==> src/rtl/vr_arb_pkg.sv <==
// Shared definitions for the valid-ready round-robin arbiter and its picker.
package vr_arb_pkg;

   localparam logic [0:0] ST_IDLE   = 1'b0;
   localparam logic [0:0] ST_LOCKED = 1'b1;

   typedef enum logic [0:0] {
      IDLE   = ST_IDLE,
      LOCKED = ST_LOCKED
   } arb_state_e;

   // Source-ID width; a single requester still gets a 1-bit ID.
   function automatic int id_width(input int n);
      return (n <= 2) ? 1 : $clog2(n);
   endfunction

endpackage

==> src/rtl/vr_rr_pick.sv <==
// Combinational round-robin picker: first set request at or above ptr, wrapping.
module vr_rr_pick
   import vr_arb_pkg::*;
#(
   parameter  int N  = 4,
   localparam int IW = id_width(N)
) (
   input  logic [N-1:0]  req,
   input  logic [IW-1:0] ptr,
   output logic [N-1:0]  grant,
   output logic [IW-1:0] idx,
   output logic          any
);

   localparam int NS = 2**IW;

   // Padded to a power of two so an IW-bit index never leaves the vector.
   logic [NS-1:0] req_ext;

   always_comb begin
      req_ext        = '0;
      req_ext[N-1:0] = req;
   end

   always_comb begin
      int j;
      logic [IW-1:0] cand;
      idx  = '0;
      any  = 1'b0;
      j    = 0;
      cand = '0;
      for (int k = 0; k < N; k++) begin
         j    = (int'(ptr) + k) % N;
         cand = j[IW-1:0];
         if (!any && req_ext[cand]) begin
            any = 1'b1;
            idx = cand;
         end
      end
   end

   always_comb begin
      grant = '0;
      for (int i = 0; i < N; i++) begin
         grant[i] = any && (idx == IW'(i));
      end
   end

endmodule

==> src/rtl/vr_rr_arbiter.sv <==
// Packet-locked round-robin arbiter feeding one registered valid-ready stage.
//   state  | meaning
//   IDLE   | no packet in flight; picker chooses from pointer upward
//   LOCKED | owner holds the channel until its Last beat is accepted
module vr_rr_arbiter
   import vr_arb_pkg::*;
#(
   parameter  int NUM_REQ = 4,
   parameter  int DW      = 8,
   localparam int IW      = id_width(NUM_REQ)
) (
   input  logic                  Clk,
   input  logic                  Rst,
   input  logic                  Clear,
   input  logic [NUM_REQ*DW-1:0] ReqData,
   input  logic [NUM_REQ-1:0]    ReqVld,
   input  logic [NUM_REQ-1:0]    ReqLast,
   output logic [NUM_REQ-1:0]    ReqRdy,
   output logic [DW-1:0]         DataOut,
   output logic [IW-1:0]         DataOutSrc,
   output logic                  DataOutLast,
   output logic                  DataOutVld,
   input  logic                  DataOutRdy,
   output logic                  Busy
);

   localparam int NS = 2**IW;

   arb_state_e state;
   logic [IW-1:0] ptr, owner, pick_idx, sel, ptr_next;
   logic [NUM_REQ-1:0] pick_grant, owner_hot;
   logic pick_any, stg_rdy, sel_vld, sel_last, accept;
   logic [NS-1:0] vld_ext, last_ext;
   logic [DW-1:0] data_arr [NS];

   for (genvar g = 0; g < NS; g++) begin : g_ext
      if (g < NUM_REQ) begin : g_real
         assign data_arr[g] = ReqData[g*DW +: DW];
         assign vld_ext[g]  = ReqVld[g];
         assign last_ext[g] = ReqLast[g];
      end else begin : g_pad
         assign data_arr[g] = '0;
         assign vld_ext[g]  = 1'b0;
         assign last_ext[g] = 1'b0;
      end
   end

   vr_rr_pick #(.N(NUM_REQ)) u_pick (
      .req   (ReqVld),
      .ptr   (ptr),
      .grant (pick_grant),
      .idx   (pick_idx),
      .any   (pick_any)
   );

   assign stg_rdy  = DataOutRdy | ~DataOutVld;
   assign Busy     = (state == LOCKED);
   assign sel      = Busy ? owner : pick_idx;
   assign sel_vld  = Busy ? vld_ext[owner] : pick_any;
   assign sel_last = last_ext[sel];
   assign accept   = sel_vld & stg_rdy;
   assign ptr_next = (sel == IW'(NUM_REQ - 1)) ? '0 : sel + IW'(1);

   always_comb begin
      owner_hot = '0;
      for (int i = 0; i < NUM_REQ; i++) begin
         owner_hot[i] = (owner == IW'(i));
      end
   end

   assign ReqRdy = (Busy ? owner_hot : pick_grant) & {NUM_REQ{stg_rdy}};

   always_ff @(posedge Clk) begin
      if (Rst || Clear) begin
         state       <= IDLE;
         ptr         <= '0;
         owner       <= '0;
         DataOut     <= '0;
         DataOutSrc  <= '0;
         DataOutLast <= 1'b0;
         DataOutVld  <= 1'b0;
      end else begin
         if (accept) begin
            if (sel_last) begin
               state <= IDLE;
               ptr   <= ptr_next;
            end else if (state == IDLE) begin
               state <= LOCKED;
               owner <= sel;
            end
         end
         if (stg_rdy) begin
            DataOutVld <= accept;
            if (accept) begin
               DataOut     <= data_arr[sel];
               DataOutSrc  <= sel;
               DataOutLast <= sel_last;
            end
         end
      end
   end

endmodule

==> config.mk <==
export PLATFORM = ihp-sg13g2
export DESIGN_NAME = vr_rr_arbiter
export DESIGN_NICKNAME = d
export VERILOG_FILES = /design/src/rtl/vr_arb_pkg.sv /design/src/rtl/vr_rr_pick.sv /design/src/rtl/vr_rr_arbiter.sv
export SDC_FILE = /design/constraint.sdc
export NUM_CORES = 1
export LEC_CHECK = 0
export BUFFER_PORTS_ARGS = -buffer_cell sg13g2_buf_2
export CAP_MARGIN = 25
export CORE_MARGIN = 20
export CORE_UTILIZATION = 45
export CTS_CLUSTER_DIAMETER = 60
export DETAILED_ROUTE_END_ITERATION = 7
export PLACE_DENSITY = 0.75
export SLEW_MARGIN = 15
export SYNTH_ARGS = -nofsm -noshare
export SYNTH_HDL_FRONTEND = slang
export SYNTH_HIERARCHICAL = 1
export SYNTH_SLANG_ARGS = --single-unit
export TNS_END_PERCENT = 50
==> constraint.sdc <==
create_clock -name Clk -period 1.5 [get_ports Clk]
set_input_delay 0 -clock Clk [delete_from_list [all_inputs] [get_ports Clk]]
set_output_delay 0 -clock Clk [all_outputs]
set_load 0.03 [all_outputs]
==> metrics.md, run 1 <==
| Metric | Value |
|---|---|
| Comb power frac | 30.0% |
| P_leak | 122.7 nW |
| Fmax | 707.4 MHz |
| Clk pwr share | 18.5% |
| CTS sink cnt | 17 |
| Final Util | 64.73% |
| Classification of the worst setup path | register to register |
| IO Port Bufs | 60 |
| CP Capture Type | register |
| Type of origin of the critical path | register |
| Pin count of the biggest net entering global routing | 9 |
| Grt ovf | 0 |
| Pins over their fanout limit | 0 |
| Fraction of layout cells with a size suffix above 1 | 31.10% |
| Final ANT Viol Nets | 0 |
| Mapped Cells | 160 |
| Cell Rows | 18 |
| Vias per cell | 5.209 |
| Final wirelength | 5.883 mm |
| Psw | 0.3261 mW |
| CTS Hold Bufs | 0 |
| Least-Margin Pin Slew | 0.2479 ns |
| Metal4 WL post-DR | 18 microns |
| # diodes | 0 |
| Metal3 wire length | 2.399 mm |
| Final Max Slew Viols | 0 |
| CTS buffer count | 5 |
| Die Y | 113.4 microns |
| Die width | 113.4 microns |
| Worst-Skew Late Latency | 0.19 ns |
| Metal2 wire length | 3.465 mm |
| Mean post-synth cell area | 15.16 sq um |
| Cell variety after synth | 28 |
| Routed vias | 1323 |
| Max Cap Violations | 0 |
| Sequential share of the synthesized area | 34.33% |
| Relative slew slack | 90.11% |
| CP startpoint | ptr[1]$_SDFFE_PP0P_ |
| Die area | 12860 sq um |
| Final #Nets | 297 |
| P_int | 0.9810 mW |
| CTS tree | done |
| Number of synthesized register bits | 17 |
| Power per cell area | 406.8 nW/um^2 |
| Status | finished clean |
| Crit Reg-Reg Startpoint | ptr[1]$_SDFFE_PP0P_ |
| Drt wl/cell | 23.16 microns |
| Most common cell after layout, fill and taps aside | buf_2 |
| Filler Cell Count | 279 |
| First-pass GRT wire length | 8.892 mm |
| HPWL Detailed | 4.887 mm |
| Synth warnings | 4 |
| Min Tclk post-route | 1.414 ns |
| Register area | 836.4 sq um |
| Global placement routability congestion | 0.5405 |
| # IOs | 61 |
| Initial drt markers | 57 |
| Endpoints failing hold | 0 |
| Peak fanout along the critical path | 6 |
| Gr usage total | 6.320% |
| Worst path required time | 1.57 ns |
| Origin of the worst min-delay path | DataOutRdy |
| Mapped cell area | 2426 sq um |
| VDD IR max | 3.708 mV |
| Drt pass-1 iters | 4 |
| Hold WC Path Type | input port to register |
| Clock tree buffer depth | 2 |
| Starting Density | 48.87% |
| # DRC | 0 |
| Main flop type after synthesis | dfrbpq_1 |
| Setup TNS Final | 0 ns |
| Multi-input gate area | 1428 sq um |
| Clock root cell | buf_4 |
| Core ar. | 4964 sq um |
| Critical Path AT | 1.48 ns |
| FF-to-FF setup slack | 0.09 ns |
| Initial antenna violation count | 0 |
| Clock transition at path regs | 0.04 ns |
| Htree depth | 2 |
| Sequential Power Share | 51.4% |
| Final Cycle Share | 94.24% |
| Switching fraction of total power | 24.94% |
| Skew final | 0.002446 ns |
| Most frequent cells in the layout | buf_2, nand2_1, a21oi_1 |
| Vias in the first global route | 1408 |
| Final setup vio count | 0 |
| Area added between synthesis and finish | 32.46% |
| Number of well taps | 0 |
[cell usage after synthesis, types with 2 or more instances]
master | n | area, sq um
nand2_1 | 28 | 203.2
a21oi_1 | 23 | 208.7
dfrbpq_1 | 17 | 832.8
nor2_1 | 17 | 123.4
nand2b_1 | 10 | 90.72
mux4_1 | 9 | 342.9
o21ai_1 | 6 | 54.43
a22oi_1 | 5 | 54.24
and2_1 | 5 | 45.36
buf_8 | 4 | 94.35
or2_1 | 4 | 36.29
buf_1 | 3 | 21.77
inv_1 | 3 | 16.33
mux2_1 | 3 | 54.43
nand3_1 | 3 | 27.22
nor2b_1 | 3 | 27.22
nor3_1 | 3 | 27.22
nand4_1 | 2 | 21.77
nor2b_2 | 2 | 25.40
or3_1 | 2 | 25.40
[cell type report]
| cell class | instances | share of cell area [%] |
|---|---|---|
| multi-input combinational | 129 | 44.44 |
| sequential | 17 | 26.03 |
| timing repair buffer | 79 | 22.19 |
| tie | 17 | 3.840 |
| clock buffer | 5 | 2.259 |
| inverter | 4 | 0.7340 |
| clock inverter | 3 | 0.5082 |
[critical path, stage by stage (launching register included)]
cell and delay (ns):
dfrbpq_2 0.22, buf_2 0.10, nor2b_2 0.04, a22oi_1 0.11
a21oi_2 0.10, nor2b_1 0.09, a22oi_1 0.11, a22oi_1 0.07
or3_1 0.15, or2_1 0.15, mux2_1 0.16
[power by group through the flow]
stage	Clock, mW	Sequential, mW	Combinational, mW
floorplan	0	0.698	0.254
global placement	0	0.677	0.380
detailed placement	0	0.679	0.384
CTS	0.248	0.672	0.385
global route	0.270	0.674	0.427
finish	0.242	0.672	0.393
[layer usage]
layer	track usage, %	up-vias	part of all wire, %
Metal2	16.80	570	59
Metal4	0	0	0.31
Metal1	-	749	-
Metal3	9.416	4	41
Metal5	0	-	0
[sequential cells by signal (all words and copies together) (netlist names)]
register	flops
owner	2
DataOutLast	1
ptr	2
DataOutVld	1
Busy	1
DataOut	8
DataOutSrc	2
[cell families (layout without fill, tap and decap cells)]
kind of cell / Yosys count / count (layout) / share of synthesized area (%)
AND/OR/NAND/NOR: 80 / 80 / 27.38
AO/OA/AOI/OAI: 36 / 36 / 14.28
flip-flops: 17 / 17 / 34.33
buffers and inverters: 13 / 91 / 6.732
multiplexers: 12 / 12 / 16.38
other: 1 / 17 / 0.2992
XOR/XNOR: 1 / 1 / 0.5984
[per-stage QoR]
step	instance area, sq um	std cells	power (mW)	hold slack (ns)	worst slack (ns)
2_1_floorplan	2542	176	0.9522	0.1833	0.08188
3_3_place_gp	3095	244	1.057	0.2730	0.08240
3_5_place_dp	3095	244	1.063	0.2741	0.01157
4_1_cts	3184	252	1.305	0.08927	0.003930
5_1_grt	3213	254	1.371	0.1160	-0.01840
6_report	3213	254	1.307	0.09673	0.08635
[final timing paths]
| kind | end | cells after the start |
|---|---|---|
| max | ptr[0]$_SDFFE_PP0P_ | 10 |
| max reg2reg | ptr[0]$_SDFFE_PP0P_ | 10 |
| min | DataOutVld$_SDFFE_PP0P_ | 3 |
| min reg2reg | DataOut[4]$_SDFFE_PP0P_ | 2 |
[what timing repair did]
| action | 4_1_cts | 5_1_grt |
|---|---|---|
| endpoints found under the hold margin | 0 | 0 |
| setup buffers | 0 | 2 |
| endpoints found under the setup margin | 0 | 14 |
| gates resized for setup | 0 | 4 |
No activity file was read; power rests on OpenSTA's default activity.
==> inputs of run 2 (changes only) <==
--- a/config.mk
+++ b/config.mk
@@ -12,6 +12,7 @@
 export CTS_CLUSTER_DIAMETER = 60
 export DETAILED_ROUTE_END_ITERATION = 7
 export PLACE_DENSITY = 0.75
+export SETUP_SLACK_MARGIN = 0.1
 export SLEW_MARGIN = 15
 export SYNTH_ARGS = -nofsm -noshare
 export SYNTH_HDL_FRONTEND = slang
==> metrics.md, run 2 (synthesized netlist as in run 1, its figures left out) <==
| Metric | Value |
|---|---|
| Power per cell area | 402.7 nW/um^2 (-1.0%) |
| Clock root cell | buf_4 |
| Core ar. | 4964 sq um (unchanged) |
| Final #Nets | 305 (+2.7%) |
| Metal2 wire length | 3.338 mm (-3.7%) |
| Htree depth | 2 (unchanged) |
| Die width | 113.4 microns (unchanged) |
| Status | finished clean |
| Vias in the first global route | 1467 (+4.2%) |
| Hold WC Path Type | input port to register |
| IO Port Bufs | 60 (unchanged) |
| Drt wl/cell | 22.81 microns (-1.5%) |
| Least-Margin Pin Slew | 0.2575 ns (+0.009520 ns) |
| Relative slew slack | 89.73% (-0.38 points) |
| Peak fanout along the critical path | 5 (-1) |
| Die area | 12860 sq um (unchanged) |
| Gr usage total | 6.664% (+0.34 points) |
| VDD IR max | 6.665 mV (+80%) |
| Biggest register | DataOut |
| Worst path slowest cell | dfrbpq_2 |
| Register area | 836.4 sq um (unchanged) |
| Filler Cell Count | 271 (-2.9%) |
| Max reg flops | 8 (unchanged) |
| Cell Rows | 18 (unchanged) |
| Worst-Skew Late Latency | 0.19 ns (about the same) |
| Worst path required time | 1.57 ns (about the same) |
| RSZ-0062 raised after global routing | yes |
| CTS tree | done |
| # diodes | 0 (unchanged) |
| # DRC | 0 (unchanged) |
| P_leak | 120.2 nW (-2.1%) |
| CTS sink cnt | 17 (unchanged) |
| Final Max Slew Viols | 0 (unchanged) |
| Vias per cell | 5.397 (+3.6%) |
| Area added between synthesis and finish | 36.50% |
| Final Cycle Share | 99.97% (+5.7 points) |
| Most common cell after layout, fill and taps aside | buf_2 |
| Initial antenna violation count | 0 (unchanged) |
| Pin count of the biggest net entering global routing | 9 (unchanged) |
| Final ANT Viol Nets | 0 (unchanged) |
| Multi-input gate area | 1446 sq um (+1.3%) |
| Metal3 wire length | 2.451 mm (+2.2%) |
| Global placement routability congestion | 0.5419 (+0.26%) |
| Placed cell count | 241 (-1.2%) |
| CTS buffer count | 5 (unchanged) |
| Starting Density | 48.87% (unchanged) |
| CP Capture Type | register |
| Most frequent cells in the layout | buf_2, nand2_1, a21oi_1 |
| HPWL Detailed | 4.918 mm (+0.63%) |
| Initial drt markers | 118 (+110%) |
| Max Cap Violations | 0 (unchanged) |
| Clock tree buffer depth | 2 (unchanged) |
| Drt pass-1 iters | 4 (unchanged) |
| Routed vias | 1414 (+6.9%) |
| Post-route insts no fill | 262 (+3.1%) |
| Die Y | 113.4 microns (unchanged) |
| Power, Total | 1.334 mW (+2.0%) |
| Classification of the worst setup path | register to register |
| Number of well taps | 0 (unchanged) |
| Clock transition at path regs | 0.04 ns (about the same) |
| Type of origin of the critical path | register |
| Pins over their fanout limit | 0 (unchanged) |
| Final Hold Slack | 0.09364 ns (-0.003090 ns) |
| Skew final | 0.001896 ns (-0.0005499 ns) |
| Critical-path cell list | mux2_1 -> nor2_1 -> a221oi_1 -> buf_1 -> nand2_1 -> a22oi_1 -> a22oi_1 -> or3_1 -> or2_1 -> mux2_1 |
| Endpoints failing hold | 0 (unchanged) |
| Critical Path AT | 1.57 ns (+0.09 ns) |
| Final wirelength | 5.977 mm (+1.6%) |
| Final setup vio count | 0 (unchanged) |
| Min Tclk post-route | 1.499 ns (+0.08584 ns) |
| Grt ovf | 0 (unchanged) |
| Fmax | 666.9 MHz (-5.7%) |
| # IOs | 61 (unchanged) |
| Metal4 WL post-DR | 186 microns (+930%) |
| Crit-path max cell delay | 0.20 ns (-0.02 ns) |
| Setup TNS Final | 0 ns (unchanged) |
| First-pass GRT wire length | 9.324 mm (+4.9%) |
| Fraction of layout cells with a size suffix above 1 | 33.59% (+2.5 points) |
run 2: changes by cell type in the layout (fill, tap and decap cells not counted):
cell / previous run / this run
buf_1: 13 / 17
buf_2: 64 / 67
buf_8: 1 / 2
nand2_1: 28 / 24
nand2_2: 0 / 4
nor2b_1: 3 / 2
nor2b_2: 2 / 3
run 2: layout make-up:
| type | count | share of cell area [%] |
|---|---|---|
| Clock buffer | 5 | 2.192 |
| Timing Repair Buffer | 87 | 23.95 |
| Sequential cell | 17 | 25.26 |
| Multi-Input combinational cell | 129 | 43.67 |
| Tie cell | 17 | 3.726 |
| Inverter | 4 | 0.7123 |
| Clock inverter | 3 | 0.4932 |
run 2: timing repair:
item / CTS / global route
pin swaps: 0 / 5
setup endpoints to repair: 13 / 14
setup buffers: 10 / 3
gates resized for setup: 4 / 10
hold buffers: 0 / 0
run 2: worst paths after layout:
check	start	endpoint	slack, ns	cells after the start
hold reg to reg	DataOut[3]$_SDFFE_PP0P_	DataOut[3]$_SDFFE_PP0P_	0.30	2
setup reg to reg	ptr[1]$_SDFFE_PP0P_	ptr[1]$_SDFFE_PP0P_	0.0005	10
setup / recovery	ptr[1]$_SDFFE_PP0P_	ptr[1]$_SDFFE_PP0P_	0.0005	10
hold / removal	DataOutRdy	DataOutVld$_SDFFE_PP0P_	0.09	3
run 2: power breakdown:
group / switching [mW] / internal [mW]
logic: 0.205 / 0.213
clock network: 0.115 / 0.128
registers: 0.0153 / 0.656
total: 0.335 / 0.998
run 2: critical path: cells and delay by family, from the launching register on:
kind | cells | cell delay (ns)
simple gates | 4 | 0.40
buf+inv | 1 | 0.13
mux | 2 | 0.29
compound gates | 3 | 0.37
flops | 1 | 0.20
run 2: stage by stage:
stage	util [%]	setup slack [ns]	cell area, sq um
global placement	62.10	0.09773	3083
detailed placement	62.10	0.01632	3083
finish	66.70	0.0005116	3311
CTS	65.61	0.09871	3257
global route	66.70	-0.09965	3311
floorplan	-	0.09136	2544
run 2: metal layers:
metal	vias to the layer above	global-route usage [%]	share of wire, %
Metal5	-	0	0
Metal3	35	9.473	41
Metal2	613	17.98	56
Metal4	0	0.3421	3.1
Metal1	766	-	-
==> inputs of run 3 (changes only) <==
--- a/config.mk
+++ b/config.mk
@@ -5,12 +5,12 @@
 export SDC_FILE = /design/constraint.sdc
 export NUM_CORES = 1
 export LEC_CHECK = 0
-export BUFFER_PORTS_ARGS = -buffer_cell sg13g2_buf_2
 export CAP_MARGIN = 25
 export CORE_MARGIN = 20
-export CORE_UTILIZATION = 45
+export CORE_UTILIZATION = 57
 export CTS_CLUSTER_DIAMETER = 60
 export DETAILED_ROUTE_END_ITERATION = 7
+export DONT_BUFFER_PORTS = 1
 export PLACE_DENSITY = 0.75
 export SETUP_SLACK_MARGIN = 0.1
 export SLEW_MARGIN = 15
==> metrics.md, run 3 (synthesized netlist as in run 1, its figures left out) <==
| Metric | Value |
|---|---|
| Initial antenna violation count | 0 (unchanged) |
| Placed cell count | 177 (-27%) |
| Psw | 0.3107 mW (-7.4%) |
| Peak fanout along the critical path | 5 (unchanged) |
| CTS buffer count | 5 (unchanged) |
| Max reg flops | 8 (unchanged) |
| Place WS | -0.02588 ns (-0.04220 ns) |
| Cell count along the critical path | 11 (+1) |
| Final worst slack | -0.04611 ns (-0.04662 ns) |
| Fraction of layout cells with a size suffix above 1 | 17.01% (-17 points) |
| First-pass GRT wire length | 7.977 mm (-14%) |
| RSZ-0062 raised after global routing | yes |
| Grt ovf | 0 (unchanged) |
| Post-route insts no fill | 194 (-26%) |
| Clock root cell | buf_2 |
| Setup TNS Final | -0.1260 ns (-0.1260 ns) |
| Skew final | 0.008309 ns (+0.006413 ns) |
| Switching fraction of total power | 25.93% (+0.78 points) |
| Drt wl/cell | 27.82 microns (+22%) |
| Biggest register | DataOut |
| Pins over their fanout limit | 0 (unchanged) |
| Worst path slowest cell | dfrbpq_2 |
| CTS tree | done |
| VDD IR max | 4.208 mV (-37%) |
| Worst path required time | 1.56 ns (about the same) |
| Min Tclk post-route | 1.546 ns (+0.04662 ns) |
| Relative slew slack | 88.00% (-1.7 points) |
| Crit-path max cell delay | 0.21 ns (about the same) |
| Critical-path cell list | mux2_1 -> nor2_1 -> a221oi_1 -> buf_2 -> nand2_1 -> a22oi_1 -> a22oi_1 -> or3_1 -> buf_2 -> o21ai_1 -> a21oi_1 |
| Crit path to | Busy$_SDFFE_PP0P_ |
| Routed vias | 1219 (-14%) |
| Die area | 11070 sq um (-14%) |
| CTS sink cnt | 17 (unchanged) |
| Initial drt markers | 96 (-19%) |
| Clk pwr share | 14.8% (-3.5 points) |
| Critical Path AT | 1.61 ns (+0.04 ns) |
| Classification of the worst setup path | register to register |
| # DRC | 0 (unchanged) |
| Vias per cell | 6.284 (+16%) |
| Failing checks | negative setup slack |
| Final Max Slew Viols | 0 (unchanged) |
| Starting Density | 61.90% (+13 points) |
| Least-Margin Pin Slew | 0.3009 ns (+0.04344 ns) |
| Final Cycle Share | 103.1% (+3.1 points) |
| Die width | 105.2 microns (-7.2%) |
| CP startpoint | ptr[1]$_SDFFE_PP0P_ |
| # diodes | 0 (unchanged) |
| Area added between synthesis and finish | 11.52% |
| Die Y | 105.2 microns (-7.2%) |
| Htree depth | 2 (unchanged) |
| Pin count of the biggest net entering global routing | 10 (+1) |
| Clock transition at path regs | 0.06 ns (+0.02 ns) |
| Type of origin of the critical path | register |
| Global placement routability congestion | 0.5594 (+3.2%) |
| Power, Total | 1.198 mW (-10%) |
| CP top delay family | compound AO/OA/AOI/OAI gates |
| Worst Path Buf+Inv | 2 (+1) |
| Max Cap Violations | 0 (unchanged) |
| Crit Reg-Reg Startpoint | ptr[1]$_SDFFE_PP0P_ |
| P_leak | 89.61 nW (-25%) |
| Vias in the first global route | 1139 (-22%) |
| Most common cell after layout, fill and taps aside | nand2_1 |
| Number of well taps | 0 (unchanged) |
| Clock tree buffer depth | 2 (unchanged) |
| Hold WC Path Type | input port to register |
| Comb power frac | 27.0% (-4.4 points) |
| Most frequent cells in the layout | nand2_1, tiehi, nor2_1, a21oi_1, dfrbpq_1 |
| Endpoints failing hold | 0 (unchanged) |
| IO Port Bufs | 0 (-100%) |
| Fmax | 646.8 MHz (-3.0%) |
| Power per cell area | 442.9 nW/um^2 (+10%) |
| Sequential Power Share | 58.2% (+7.9 points) |
| Final ANT Viol Nets | 0 (unchanged) |
| CP Capture Type | register |
| Worst-Skew Late Latency | 0.19 ns (about the same) |
| P_int | 0.8874 mW (-11%) |
| Reg2reg end | Busy$_SDFFE_PP0P_ |
| Final setup vio count | 4 (+4) |
| # IOs | 61 (unchanged) |
| Core ar. | 3919 sq um (-21%) |
| Cell Rows | 16 (-2) |
| Drt pass-1 iters | 4 (unchanged) |
| HPWL Detailed | 4.267 mm (-13%) |
| Final #Nets | 237 (-22%) |
| Final wirelength | 5.397 mm (-9.7%) |
| FF-to-FF setup slack | -0.05 ns (-0.05 ns) |
| Gr usage total | 6.758% (+0.094 points) |
| Status | finished with violations |
| FF-to-FF path depth | 11 (+1) |
run 3: changes by cell type in the layout (fill, tap and decap cells not counted), sizes merged:
cell  before  now
buf       92   24
run 3: metrics by stage:
stage / hold WS [ns] / util (%) / area [sq um]
finish: 0.01992 / 69.03 / 2705
global route: 0.01739 / 69.03 / 2705
CTS: 0.01076 / 66.53 / 2607
detailed placement: 0.2250 / 64.12 / 2513
global placement: 0.2207 / 64.12 / 2513
floorplan: 0.1833 / - / 2544
run 3: area by class of cell:
cell class / instances / area [sq um]
clock buffer: 5 / 45.36
clock inverter: 3 / 16.33
fill: 192 / 1214
inverter: 4 / 23.59
multi-input combinational: 129 / 1477
sequential: 17 / 836.4
tie: 17 / 123.4
timing repair buffer: 19 / 183.3
run 3: layer usage:
layer	share of wire (%)	wire [microns]	GRT usage (%)
Metal4	4.9	266	0
Metal3	39	2084	9.396
Metal5	0	0	0
Metal2	56	3046	18.93
run 3: worst reg2reg max path, delay by kind of cell, from the launching register on:
| kind | cells | stage delay (ns) |
|---|---|---|
| AND/OR/NAND/NOR | 3 | 0.30 |
| flip-flops | 1 | 0.21 |
| multiplexers | 1 | 0.14 |
| AO/OA/AOI/OAI | 5 | 0.52 |
| buffers and inverters | 2 | 0.25 |
run 3: how the worst min path moves through the flow:
stage                          start                 endpoint  slack (ns)  cells after the start
after floorplan                Clear    owner[1]$_SDFFE_PP0P_        0.18                      3
after global placement    DataOutRdy  DataOutVld$_SDFFE_PP0P_        0.22                      2
after detailed placement  DataOutRdy  DataOutVld$_SDFFE_PP0P_        0.22                      2
after CTS                 DataOutRdy  DataOutVld$_SDFFE_PP0P_        0.01                      2
after global routing      DataOutRdy  DataOutVld$_SDFFE_PP0P_        0.02                      2
final                     DataOutRdy  DataOutVld$_SDFFE_PP0P_        0.02                      2
run 3: timing repair:
item,CTS,global route
gates resized for setup,5,11
hold buffers,0,0
pin swaps,2,6
setup buffers,2,7
endpoints found under the setup margin,14,14
run 3: power by group through the flow:
stage               sequential (mW)  clock, mW  combinational (mW)
floorplan                     0.699          0               0.254
global placement              0.708          0               0.278
detailed placement            0.708          0               0.285
CTS                           0.699      0.184               0.295
global route                  0.700      0.204               0.352
finish                        0.697      0.178               0.323
